[src/rtl/pong_engine.sv]
// Two-player pong core: internal game-tick divider, two paddles, one bouncing ball,
// scoring with serve/point delays and a terminal game-over state.
module pong_engine #(
    parameter int WIDTH      = 16,
    parameter int HEIGHT     = 16,
    parameter int CW         = 4,
    parameter int TICKDIV    = 12000,
    parameter int BALLDIV    = 20,
    parameter int PADDLEDIV  = 40,
    parameter int PADDLE     = 3,
    parameter int SERVEDELAY = 500,
    parameter int WINSCORE   = 9,
    parameter int SW         = 4
) (
    input  logic          CLK,
    input  logic          reset,
    input  logic          p1_up,
    input  logic          p1_down,
    input  logic          p2_up,
    input  logic          p2_down,
    input  logic          pause,
    output logic          tick,
    output logic [CW-1:0] x,
    output logic [CW-1:0] y,
    output logic [CW-1:0] p1_pos,
    output logic [CW-1:0] p2_pos,
    output logic [SW-1:0] p1_score,
    output logic [SW-1:0] p2_score,
    output logic          game_over
);

    localparam int DIV_W  = (TICKDIV    > 1) ? $clog2(TICKDIV)    : 1;
    localparam int STEP_W = (BALLDIV    > 1) ? $clog2(BALLDIV)    : 1;
    localparam int PAD_W  = (PADDLEDIV  > 1) ? $clog2(PADDLEDIV)  : 1;
    localparam int SRV_W  = (SERVEDELAY > 1) ? $clog2(SERVEDELAY) : 1;

    localparam logic [DIV_W-1:0]  DIV_LAST  = DIV_W'(TICKDIV - 1);
    localparam logic [STEP_W-1:0] STEP_LAST = STEP_W'(BALLDIV - 1);
    localparam logic [PAD_W-1:0]  PAD_LAST  = PAD_W'(PADDLEDIV - 1);
    localparam logic [SRV_W-1:0]  SRV_LAST  = SRV_W'(SERVEDELAY - 1);

    localparam logic [CW-1:0] X_MID    = CW'(WIDTH / 2);
    localparam logic [CW-1:0] Y_MID    = CW'(HEIGHT / 2);
    localparam logic [CW-1:0] Y_LAST   = CW'(HEIGHT - 1);
    localparam logic [CW-1:0] X_GOAL2  = CW'(WIDTH - 1);
    localparam logic [CW-1:0] X_FRONT2 = CW'(WIDTH - 2);
    localparam logic [CW-1:0] X_BACK2  = CW'(WIDTH - 3);
    localparam logic [CW-1:0] POS_LAST = CW'(HEIGHT - PADDLE);
    localparam logic [CW-1:0] POS_INIT = CW'((HEIGHT - PADDLE) / 2);
    localparam logic [SW-1:0] WIN      = SW'(WINSCORE);

    typedef enum logic [1:0] {SERVE, PLAY, POINT, OVER} state_t;

    state_t             state_reg, state_next;
    logic [DIV_W-1:0]   div_cnt_reg;
    logic [STEP_W-1:0]  step_cnt_reg, step_cnt_next;
    logic [PAD_W-1:0]   pad_cnt_reg, pad_cnt_next;
    logic [SRV_W-1:0]   srv_cnt_reg, srv_cnt_next;
    logic [CW-1:0]      x_reg, x_next, y_reg, y_next;
    logic               dx_reg, dx_next, dy_reg, dy_next;   // 1 = +1, 0 = -1
    logic [SW-1:0]      s1_reg, s1_next, s2_reg, s2_next;
    logic               game_over_reg;

    logic               dy_eff;
    logic [CW-1:0]      ny;
    logic               p1_cover, p2_cover;
    logic               pad_move;
    logic [1:0]         btn_up, btn_down;

    assign tick     = (div_cnt_reg == DIV_LAST) && !pause;
    assign btn_up   = {p2_up, p1_up};
    assign btn_down = {p2_down, p1_down};
    assign pad_move = tick && (state_reg != OVER) && (pad_cnt_reg == PAD_LAST);

    // Vertical part of a ball step: reflect off the top/bottom rows before moving.
    assign dy_eff = (((y_reg == '0) && !dy_reg) || ((y_reg == Y_LAST) && dy_reg)) ? ~dy_reg : dy_reg;
    assign ny     = dy_eff ? y_reg + CW'(1) : y_reg - CW'(1);

    // Hit tests use the paddle positions held before this tick's paddle move.
    assign p1_cover = ({1'b0, ny} >= {1'b0, g_paddle[0].pos_reg}) &&
                      ({1'b0, ny} <= {1'b0, g_paddle[0].pos_reg} + (CW+1)'(PADDLE - 1));
    assign p2_cover = ({1'b0, ny} >= {1'b0, g_paddle[1].pos_reg}) &&
                      ({1'b0, ny} <= {1'b0, g_paddle[1].pos_reg} + (CW+1)'(PADDLE - 1));

    genvar gi;
    generate
        for (gi = 0; gi < 2; gi++) begin : g_paddle
            logic [CW-1:0] pos_reg, pos_next;

            always_comb begin
                pos_next = pos_reg;
                if (pad_move) begin
                    if (btn_up[gi] && !btn_down[gi] && (pos_reg != '0))
                        pos_next = pos_reg - CW'(1);
                    else if (btn_down[gi] && !btn_up[gi] && (pos_reg != POS_LAST))
                        pos_next = pos_reg + CW'(1);
                end
            end

            always_ff @(posedge CLK) begin
                if (reset)
                    pos_reg <= POS_INIT;
                else
                    pos_reg <= pos_next;
            end
        end
    endgenerate

    always_comb begin
        state_next    = state_reg;
        step_cnt_next = step_cnt_reg;
        pad_cnt_next  = pad_cnt_reg;
        srv_cnt_next  = srv_cnt_reg;
        x_next        = x_reg;
        y_next        = y_reg;
        dx_next       = dx_reg;
        dy_next       = dy_reg;
        s1_next       = s1_reg;
        s2_next       = s2_reg;

        if (tick && (state_reg != OVER))
            pad_cnt_next = (pad_cnt_reg == PAD_LAST) ? '0 : pad_cnt_reg + PAD_W'(1);

        if (tick) begin
            case (state_reg)
                SERVE: begin
                    x_next  = X_MID;
                    y_next  = Y_MID;
                    dy_next = 1'b1;
                    if (srv_cnt_reg == SRV_LAST) begin
                        state_next    = PLAY;
                        srv_cnt_next  = '0;
                        step_cnt_next = '0;
                    end else begin
                        srv_cnt_next = srv_cnt_reg + SRV_W'(1);
                    end
                end
                PLAY: begin
                    if (step_cnt_reg != STEP_LAST) begin
                        step_cnt_next = step_cnt_reg + STEP_W'(1);
                    end else begin
                        step_cnt_next = '0;
                        y_next        = ny;
                        dy_next       = dy_eff;
                        // A miss leaves dx reversed, so the next serve goes the other way.
                        if ((x_reg == CW'(1)) && !dx_reg) begin
                            dx_next = 1'b1;
                            if (p1_cover) begin
                                x_next = CW'(2);
                            end else begin
                                x_next     = '0;
                                s2_next    = s2_reg + SW'(1);
                                state_next = POINT;
                            end
                        end else if ((x_reg == X_FRONT2) && dx_reg) begin
                            dx_next = 1'b0;
                            if (p2_cover) begin
                                x_next = X_BACK2;
                            end else begin
                                x_next     = X_GOAL2;
                                s1_next    = s1_reg + SW'(1);
                                state_next = POINT;
                            end
                        end else begin
                            x_next = dx_reg ? x_reg + CW'(1) : x_reg - CW'(1);
                        end
                    end
                end
                POINT: begin
                    if (srv_cnt_reg != SRV_LAST) begin
                        srv_cnt_next = srv_cnt_reg + SRV_W'(1);
                    end else begin
                        srv_cnt_next = '0;
                        if ((s1_reg == WIN) || (s2_reg == WIN)) begin
                            state_next = OVER;
                        end else begin
                            state_next = SERVE;
                            x_next     = X_MID;
                            y_next     = Y_MID;
                            dy_next    = 1'b1;
                        end
                    end
                end
                OVER: ;
                default: state_next = SERVE;
            endcase
        end
    end

    always_ff @(posedge CLK) begin
        if (reset) begin
            div_cnt_reg   <= '0;
            state_reg     <= SERVE;
            step_cnt_reg  <= '0;
            pad_cnt_reg   <= '0;
            srv_cnt_reg   <= '0;
            x_reg         <= X_MID;
            y_reg         <= Y_MID;
            dx_reg        <= 1'b1;
            dy_reg        <= 1'b1;
            s1_reg        <= '0;
            s2_reg        <= '0;
            game_over_reg <= 1'b0;
        end else begin
            if (!pause)
                div_cnt_reg <= (div_cnt_reg == DIV_LAST) ? '0 : div_cnt_reg + DIV_W'(1);
            state_reg     <= state_next;
            step_cnt_reg  <= step_cnt_next;
            pad_cnt_reg   <= pad_cnt_next;
            srv_cnt_reg   <= srv_cnt_next;
            x_reg         <= x_next;
            y_reg         <= y_next;
            dx_reg        <= dx_next;
            dy_reg        <= dy_next;
            s1_reg        <= s1_next;
            s2_reg        <= s2_next;
            game_over_reg <= (state_next == OVER);
        end
    end

    assign x         = x_reg;
    assign y         = y_reg;
    assign p1_pos    = g_paddle[0].pos_reg;
    assign p2_pos    = g_paddle[1].pos_reg;
    assign p1_score  = s1_reg;
    assign p2_score  = s2_reg;
    assign game_over = game_over_reg;

endmodule

[config.mk]
export PLATFORM = ihp-sg13g2
export DESIGN_NAME = pong_engine
export DESIGN_NICKNAME = d
export VERILOG_FILES = /design/src/rtl/pong_engine.sv
export SDC_FILE = /design/constraint.sdc
export NUM_CORES = 1
export LEC_CHECK = 0
export BUFFER_PORTS_ARGS = -buffer_cell sg13g2_buf_4
export CAP_MARGIN = 20
export CORE_MARGIN = 20
export CORE_UTILIZATION = 59
export CTS_BUF_LIST = sg13g2_buf_2
export CTS_CLUSTER_DIAMETER = 100
export DETAILED_ROUTE_END_ITERATION = 16
export PLACE_DENSITY = 0.8
export SLEW_MARGIN = 20
export SYNTH_ARGS = -nofsm -noshare
export SYNTH_HDL_FRONTEND = slang
export SYNTH_SLANG_ARGS = --single-unit
export TNS_END_PERCENT = 30
[constraint.sdc]
create_clock -name CLK -period 2.1 [get_ports CLK]
set_clock_uncertainty 0.15 [all_clocks]
set_input_delay 0.42 -clock CLK [delete_from_list [all_inputs] [get_ports CLK]]
set_output_delay 0.42 -clock CLK [all_outputs]
set_load 0.02 [all_outputs]
## Word level (Yosys, flattened, before mapping)

Cells that the tools add are included.

| storage, ports and cells | value |
|---|---|
| input port bits | 7 |
| register bits | 63 |
| output and inout port bits | 26 |

| cells by class | value |
|---|---|
| $lt $le $gt $ge | 4 |
| bitwise logic cells | 5 |
| add/sub/neg operators | 16 |
| equality and inequality tests | 20 |
| muxes and demuxes | 41 |
| reduce and logical (&&, ||, !) cells | 44 |

Operator list:

| cell | count |
|---|---|
| $mux 4 | 12 |
| $add 4x1->4 const B | 6 |
| $pmux 4 s3 | 2 |
| $mux 2 | 11 |
| $mux 9 | 2 |
| $pmux 9 s2 | 1 |
| $logic_and 1x1->1 | 17 |
| $eq 4x4->1 const B | 4 |
| $sub 4x1->4 const B | 4 |
| $add 14x1->14 const B | 1 |
| $eq 14x14->1 const B | 1 |
| $mux 14 | 1 |
| $add 4x2->5 const B | 2 |
| $le 4x5->1 | 2 |
| $mux 5 | 2 |
| $ne 2x2->1 const B | 5 |
| $pmux 5 s2 | 1 |
| $reduce_and 5->1 | 2 |
| $reduce_bool 2->1 | 5 |
| $add 9x1->9 const B | 1 |
| $eq 9x9->1 const B | 1 |
| $ne 9x9->1 const B | 1 |
| $ge 4x4->1 | 2 |
| $ne 4x4->1 const B | 2 |
| 22 further kinds | 42 |

## Longest topological paths before layout

Gate-level depths: netlist of run 1.

| depth | value |
|---|---|
| depth in word-level cells | 14 |
| gate-level depth with buffers | 13 |

## Worst setup path before layout of run 1

Ideal clock, no wire load.

| timing path | value |
|---|---|
| path kind | input to register |
| from | input pause |
| to | register srv_cnt_reg[8] |
| library setup time | 122 ps |
| data arrival time | 1,638 ps |
| stages on the path | 11 |
| data required time | 1,828 ps |
| slack | 190 ps |
| buffers on the path | 3 |
| path through | nor2b_1 -> buf_2 -> nand4_1 -> or3_1 -> buf_2 -> nor2_2 -> and4_1 -> buf_1 -> nor2b_1 -> mux2_1 -> nor2_1 |

| on the way | value |
|---|---|
| cells in the longest elaborated chain, start to end | 3 |

RTL lines:

| item | RTL line | RTL |
|---|---|---|
| from (decl) | 21 | `input logic pause,` |
| $logic_not 1->1 | - |  |
| $logic_and 1x1->1 | 70 | `assign tick = (div_cnt_reg == DIV_LAST) && !pause;` |
| $reduce_and 2->1 (no line) | - |  |
| to (signal assigned) | 210 | `srv_cnt_reg <= srv_cnt_next;` |
| to (decl) | 58 | `logic [SRV_W-1:0] srv_cnt_reg, srv_cnt_next;` |

Every way passes these cells.
A chain may end at the register's enable or synchronous reset.

## Worst setup path in the final report of run 1

| timing path | value |
|---|---|
| from | register y_reg[0] (netlist: y[0]) |
| to | register s1_reg[3] (netlist: p1_score[3]) |

| on the way | value |
|---|---|
| cells in the longest elaborated chain, start to end | 9 |

RTL lines:

| item | RTL line | RTL |
|---|---|---|
| from (decl) | 59 | `logic [CW-1:0] x_reg, x_next, y_reg, y_next;` |
| from (signal assigned) | 212 | `y_reg <= y_next;` |
| $eq 4x4->1 or $logic_not 4->1 (tied branches) | 76 | `assign dy_eff = (((y_reg == '0) && !dy_reg) \|\| ((y_reg == Y_LAST) && dy_reg)) ? ~dy_reg : dy_reg;` |
| $logic_and 1x1->1 | 76 |  |
| $logic_or 1x1->1 | 76 |  |
| $mux 1 | 76 |  |
| $mux 4 (*) | 77 | `assign ny = dy_eff ? y_reg + CW'(1) : y_reg - CW'(1);` |
| $le 4x5->1 or $ge 4x4->1 (tied branches) | 83, 82 |  |
| $logic_and 1x1->1 (*) | 82 | `assign p2_cover = ({1'b0, ny} >= {1'b0, g_paddle[1].pos_reg}) &&` |
| $not 1->1 (no line) (*) | - |  |
| $reduce_and 6->1 (no line) (*) | - |  |
| to (signal assigned) | 215 | `s1_reg <= s1_next;` |
| to (decl) | 61 | `logic [SW-1:0] s1_reg, s1_next, s2_reg, s2_next;` |

Mark *: on every way between the ends. The rest lies on a longest branch, timed or not.

==> qor.txt, run 1 <==
Highest fanout seen on the critical path -> 8
Number of clock buffers inserted by TritonCTS -> 17
Final max-slew violation count -> 0
Clock transition at the registers of the reported paths -> 0.05 ns
CP max stage delay -> 0.27 ns
Count of pins on the block boundary -> 33
Clock insertion delay at the later pin of the skew report -> 0.30 ns
Wirelength per Cell -> 20.8 µm
Required time of the critical path -> 2.13 ns
GRT Residual Overflow -> 0
Worst Hold Launch -> reset
Most common cell after layout, fill and taps aside -> nor2_1
Critical Path End Type -> flop
Clock power frac -> 0.204
Class of the tightest hold or removal check -> in2reg
Global-route usage over all layers -> 0.0812
Proportion of layout cells with a drive suffix above 1 -> 0.0873
Switching part of the total power -> 0.150
Tightest slew margin relative to the limit -> 0.852
Antenna Nets Post-Route -> 0
Max frequency -> 0.509 GHz
Clock tree from TritonCTS -> built
Hold Slack -> 0.133 ns
Pwr Total -> 2.09 mW
Via density -> 6.00
Tap cell count -> 0
Type of origin of the critical path -> flop
Measured slew at the worst slew-check pin -> 0.371 ns
Post-Layout Inst Area -> 8700 µm²
Site Rows -> 29
Pre-Repair DR Iteration Count -> 4
Data arrival at the endpoint of the critical path -> 1.99 ns
Critical register-to-register path startpoint -> y[0]$_SDFFE_PP0P_
Global-route wire length before repair -> 22800 µm
Cell internal power dissipation -> 1.78 mW
Average cell area after synthesis -> 14.0 µm²
Worst reg2reg path depth -> 9
Share of the clock period used by the worst path -> 0.936
Proportion of power drawn by flip-flops and latches -> 0.766
Cells after synthesis -> 546
Setup violators final -> 0
Startpoint-to-endpoint class of the critical path -> reg2reg
Number of antenna violations at the first check in global routing -> 0
Metal3 wire length -> 5200 µm
PwrDens -> 240 nW/µm²
Leakage power total -> 266 nW
Switching power summed over all nets -> 0.313 mW
Post-synthesis sequential element count -> 63
DIE AREA -> 23700 µm²
Area post-placement -> 8540 µm²
Unique cell type count in the Yosys netlist -> 33
Number of setup buffers added after CTS -> 0
Maximum Capacitance Violations -> 0
DRT Metal2 WL -> 7920 µm
Largest register FFs -> 14
Input/output buffers -> 32
Total number of vias -> 3984
Filler instances -> 640
Cell Chain, Critical Path -> buf_1, nor3_2, a22oi_1, nand3_1, xnor2_1, a221oi_1, or2_2, nand4_1, mux2_1
Final total negative setup slack -> 0 ns
Combinational fraction of design power -> 0.030
Largest net degree at the start of global routing -> 17
Synth-to-layout area growth -> 13.5%
Leading cell types in the layout, fill and taps excluded -> nor2_1, tiehi, dfrbpq_1
Synthesized area -> 7670 µm²
Width of the die -> 154 µm
Setup slack, reg-to-reg -> 0.13 ns
CP startpoint -> y[0]$_SDFFE_PP0P_
Post-layout utilization of the core -> 0.698
Antenna cells -> 0
Detailed Route Iter0 Violations -> 260
Peak supply drop -> 0.00310 V
Wire length on Metal4 -> 643 µm
Sequential area share after synthesis -> 0.402
Endpoint, Worst Hold -> x[0]$_SDFFE_PP0P_
Number of max-fanout violations in the final report -> 1
Setup repair after global routing missed its margin -> false
Starting density of the core -> 0.615
YS warnings -> 1
Number of global-route vias before repair -> 3827
Total number of nets in the final design -> 672
CTS root buffer -> buf_2
Final Hold Violating Endpoints -> 0
Number of instances on the worst hold path -> 2
Placer's final routability congestion estimate -> 0.499
Total routed wirelength -> 13800 µm
CTS H-tree depth -> 4
Core ar. -> 12500 µm²
Violations in the final reports -> max-fanout violations
Shortest clock period the worst path allows after layout -> 1.97 ns
Worst reg2reg endpoint -> p1_score[3]$_SDFFE_PP0P_
Max Buffers Root-to-Sink -> 2
Half-perimeter wire length after placement -> 11000 µm
Result of the run -> complete, but fails checks
Slowest cell on crit path -> dfrbpq_1
Die Span Y -> 154 µm
Detailed-route DRC error count -> 0
Number of clock sinks seen by CTS -> 63
[critical path, delay by kind of cell, from the launching register on]
family	cells	cell delay [ns]
buf+inv	1	0.15
compound gates	2	0.35
flops	1	0.27
simple gates	4	0.63
xor+xnor	1	0.15
mux	1	0.17
[worst max path at each step]
stage | endpoint | slack [ns] | cells after the start
floorplan | srv_cnt_reg[8]$_SDFFE_PP0P_ | 0.19 | 11
finish | p1_score[3]$_SDFFE_PP0P_ | 0.13 | 9
CTS | p1_score[3]$_SDFFE_PP0P_ | 0.09 | 10
global route | tick | 0.006 | 6
global placement | p2_pos[1]$_SDFFE_PP1P_ | 0.08 | 11
detailed placement | p2_pos[1]$_SDFFE_PP1P_ | 0.01 | 11
[power by group through the flow]
stage | sequential (mW) | clock, mW | combinational (mW)
after floorplan | 1.63 | 0 | 0.0410
after detailed placement | 1.63 | 0 | 0.0602
after global placement | 1.63 | 0 | 0.0582
after CTS | 1.60 | 0.448 | 0.0605
after global routing | 1.60 | 0.497 | 0.0712
final | 1.60 | 0.425 | 0.0626
[layer usage]
metal | track usage | vias to the layer above | part of all wire
Metal1 | - | 2080 | -
Metal4 | 0.000968 | 4 | 0.047
Metal3 | 0.112 | 124 | 0.38
Metal2 | 0.227 | 1776 | 0.57
Metal5 | 0 | - | 0.0030
[Yosys cell counts, drive strengths merged]
cell type  instances  area [µm²]
a21o               3        38.1
a21oi             35         318
a221oi             6        87.1
a22oi             11         119
and2              19         172
and3              10         127
and4               3        43.5
buf               45         419
dfrbpq            63        3090
inv               25         136
mux2               7         127
nand2             37         269
nand2b            12         109
nand3             20         181
nand3b             5        63.5
nand4             23         250
nor2              81         595
nor2b             21         191
nor3              21         205
nor4               8        98.0
o21ai             39         354
or2                9        81.6
or3                9         114
or4                2        29.0
tiehi              1        7.26
xnor2             15         218
xor2              16         232
[kinds of logic after synthesis]
family                 Yosys count  synth area share
XOR/XNOR                        31            0.0587
AO/OA/AOI/OAI                   94             0.119
buffers and inverters           70            0.0724
multiplexers                     7            0.0166
other                            1          0.000946
flip-flops                      63             0.402
AND/OR/NAND/NOR                280             0.330
[layout make-up]
cell class | count | area [µm²] | area share
timing repair buffer | 83 | 838 | 0.0963
multi-input combinational | 412 | 4020 | 0.462
clock buffer | 17 | 154 | 0.0177
inverter | 25 | 136 | 0.0156
tie | 63 | 457 | 0.0525
sequential | 63 | 3090 | 0.355
clock inverter | 1 | 5.44 | 0.000625
[per-stage QoR]
stage | std cells | setup WS (ns)
global route | 664 | 0.00594
floorplan | 608 | 0.190
global placement | 646 | 0.0772
detailed placement | 646 | 0.0136
finish | 664 | 0.134
CTS | 664 | 0.0919
[timing repair]
item	CTS	global route
endpoints found under the setup margin	0	6
gates resized for setup	0	4
hold buffers	0	0
(Power assumes the default switching activity.)
==> run 2, diff against run 1 <==
--- a/config.mk
+++ b/config.mk
@@ -13,6 +13,7 @@
 export CTS_CLUSTER_DIAMETER = 100
 export DETAILED_ROUTE_END_ITERATION = 16
 export PLACE_DENSITY = 0.8
+export REMOVE_ABC_BUFFERS = 1
 export SLEW_MARGIN = 20
 export SYNTH_ARGS = -nofsm -noshare
 export SYNTH_HDL_FRONTEND = slang
==> qor.txt, run 2 (same netlist as run 1, synthesis figures left out) <==
Result of the run -> complete, but fails checks (unchanged)
Violations in the final reports -> max-fanout violations (unchanged)
Area post-placement -> 8520 µm² (was 8540 µm²)
Pre-Repair DR Iteration Count -> 4 (unchanged)
Placer's final routability congestion estimate -> 0.477 (was 0.499)
Minimum setup slack after placement -> 0.0321 ns (was 0.0136 ns)
Synth-to-layout area growth -> 13.8% (was 13.5%)
Hold Slack -> 0.114 ns (was 0.133 ns)
Number of clock buffers inserted by TritonCTS -> 17 (unchanged)
Cell Chain, Critical Path -> buf_2, nand3b_1, and3_1, o21ai_1, o21ai_1, a221oi_1, nor3_2, nor4_2, mux2_1 (was buf_1, nor3_2, a22oi_1, nand3_1, xnor2_1, a221oi_1, or2_2, nand4_1, mux2_1)
Detailed-route DRC error count -> 0 (unchanged)
Setup violators final -> 0 (unchanged)
Worst Hold Launch -> reset (unchanged)
Worst reg2reg endpoint -> p2_score[3]$_SDFFE_PP0P_ (was p1_score[3]$_SDFFE_PP0P_)
Startpoint-to-endpoint class of the critical path -> reg2reg (unchanged)
Starting density of the core -> 0.615 (unchanged)
Post-Layout Inst Area -> 8730 µm² (was 8700 µm²)
Wire length on Metal4 -> 699 µm (was 643 µm)
CP max stage delay -> 0.24 ns (was 0.27 ns)
Worst reg2reg path depth -> 9 (unchanged)
Metal3 wire length -> 5760 µm (was 5200 µm)
Antenna Nets Post-Route -> 0 (unchanged)
Clock transition at the registers of the reported paths -> 0.06 ns (was 0.05 ns)
Data arrival at the endpoint of the critical path -> 2.00 ns (was 1.99 ns)
Highest fanout seen on the critical path -> 7 (was 8)
Class of the tightest hold or removal check -> in2reg (unchanged)
Number of antenna violations at the first check in global routing -> 0 (unchanged)
Largest register FFs -> 14 (unchanged)
Most common cell after layout, fill and taps aside -> nor2_1 (unchanged)
Critical Path End Type -> flop (unchanged)
Leakage power total -> 266 nW (about the same)
Width of the die -> 154 µm (unchanged)
Maximum Capacitance Violations -> 0 (unchanged)
Half-perimeter wire length after placement -> 10800 µm (was 11000 µm)
DIE AREA -> 23700 µm² (unchanged)
Required time of the critical path -> 2.16 ns (was 2.13 ns)
Most prevalent standard cell on the critical path -> o21ai_1
Shortest clock period the worst path allows after layout -> 1.95 ns (was 1.97 ns)
Global-route wire length before repair -> 22700 µm (was 22800 µm)
Core ar. -> 12500 µm² (unchanged)
PwrDens -> 240 nW/µm² (about the same)
GRT Residual Overflow -> 0 (unchanged)
CTS root buffer -> buf_2 (unchanged)
Minimum setup slack in the final design -> 0.151 ns (was 0.134 ns)
Worst Path Buf+Inv -> 1 (unchanged)
Critical register-to-register path startpoint -> y[1]$_SDFFE_PP0P_ (was y[0]$_SDFFE_PP0P_)
Number of placed instances with taps included -> 643 (was 646)
Pwr Total -> 2.10 mW (was 2.09 mW)
Largest net degree at the start of global routing -> 17 (unchanged)
Tap cell count -> 0 (unchanged)
Total number of vias -> 3950 (was 3984)
Die Span Y -> 154 µm (unchanged)
Number of global-route vias before repair -> 3778 (was 3827)
Setup slack, reg-to-reg -> 0.15 ns (was 0.13 ns)
Peak supply drop -> 0.00296 V (was 0.00310 V)
Clock insertion delay at the later pin of the skew report -> 0.32 ns (was 0.30 ns)
Count of pins on the block boundary -> 33 (unchanged)
Type of origin of the critical path -> flop (unchanged)
Post-layout utilization of the core -> 0.700 (was 0.698)
Global-route usage over all layers -> 0.0814 (was 0.0812)
Final total negative setup slack -> 0 ns (unchanged)
Total routed wirelength -> 13900 µm (was 13800 µm)
Final Hold Violating Endpoints -> 0 (unchanged)
Proportion of layout cells with a drive suffix above 1 -> 0.0947 (was 0.0873)
Total number of nets in the final design -> 673 (was 672)
Max Buffers Root-to-Sink -> 2 (unchanged)
Leading cell types in the layout, fill and taps excluded -> nor2_1, tiehi, dfrbpq_1 (unchanged)
Measured slew at the worst slew-check pin -> 0.375 ns (was 0.371 ns)
Number of max-fanout violations in the final report -> 1 (unchanged)
Input/output buffers -> 32 (unchanged)
Number of clock sinks seen by CTS -> 63 (unchanged)
Tightest slew margin relative to the limit -> 0.851 (was 0.852)
DRT Metal2 WL -> 7480 µm (was 7920 µm)
Endpoint, Worst Hold -> srv_cnt_reg[1]$_SDFFE_PP0P_ (was x[0]$_SDFFE_PP0P_)
Wirelength per Cell -> 21.0 µm (was 20.8 µm)
Count of placed standard cells in the final layout, fillers left out -> 665 (was 664)
Cell family with most CP delay -> simple AND/OR/NAND/NOR gates (unchanged)
Max frequency -> 0.513 GHz (was 0.509 GHz)
Clock tree from TritonCTS -> built (unchanged)
Site Rows -> 29 (unchanged)
Slowest cell on crit path -> dfrbpq_1 (unchanged)
Via density -> 5.94 (was 6.00)
CTS H-tree depth -> 4 (unchanged)
Detailed Route Iter0 Violations -> 259 (was 260)
Final max-slew violation count -> 0 (unchanged)
Share of the clock period used by the worst path -> 0.928 (was 0.936)
Number of instances on the worst hold path -> 2 (unchanged)
Antenna cells -> 0 (unchanged)
-- run 2: changes by cell type in the layout (fill, tap and decap cells not counted) --
cell,delta
buf_2,+3
buf_1,-2
and2_1,-1
and2_2,+1
dfrbpq_1,-1
dfrbpq_2,+1
nor4_1,-1
nor4_2,+1
or2_1,+1
or2_2,-1
-- run 2: worst max-delay path by stage --
stage | slack [ns] | from | endpoint | cells after the start
after floorplan | -0.20 | pause | p2_pos[1]$_SDFFE_PP1P_ | 9
after global placement | 0.11 | pause | p2_pos[1]$_SDFFE_PP1P_ | 11
after detailed placement | 0.03 | pause | p2_pos[1]$_SDFFE_PP1P_ | 11
after CTS | 0.03 | div_cnt_reg[1]$_SDFFE_PP0N_ | tick | 7
after global routing | -0.02 | y[1]$_SDFFE_PP0P_ | p2_score[3]$_SDFFE_PP0P_ | 9
final | 0.15 | y[1]$_SDFFE_PP0P_ | p2_score[3]$_SDFFE_PP0P_ | 9
-- run 2: power by group --
group / internal (mW) / switching (mW)
registers: 1.60 / 0.00372
logic: 0.0201 / 0.0424
clock network: 0.158 / 0.273
total: 1.78 / 0.319
-- run 2: layout make-up --
cell class	instances	area [µm²]
clock buffer	17	154
clock inverter	1	5.44
fill	634	3740
inverter	25	136
multi-input combinational	412	4040
sequential	63	3090
tie	63	457
timing repair buffer	84	851
-- run 2: layer usage --
metal / track usage / vias up / share of wire
Metal5: 0 / - / 0
Metal2: 0.213 / 1724 / 0.54
Metal3: 0.122 / 145 / 0.41
Metal4: 0.00174 / 0 / 0.050
Metal1: - / 2081 / -
-- run 2: what timing repair did --
item,in CTS,in global routing
hold buffers,0,0
resized for setup,0,8
setup buffers,0,4
setup endpoints to repair,0,7
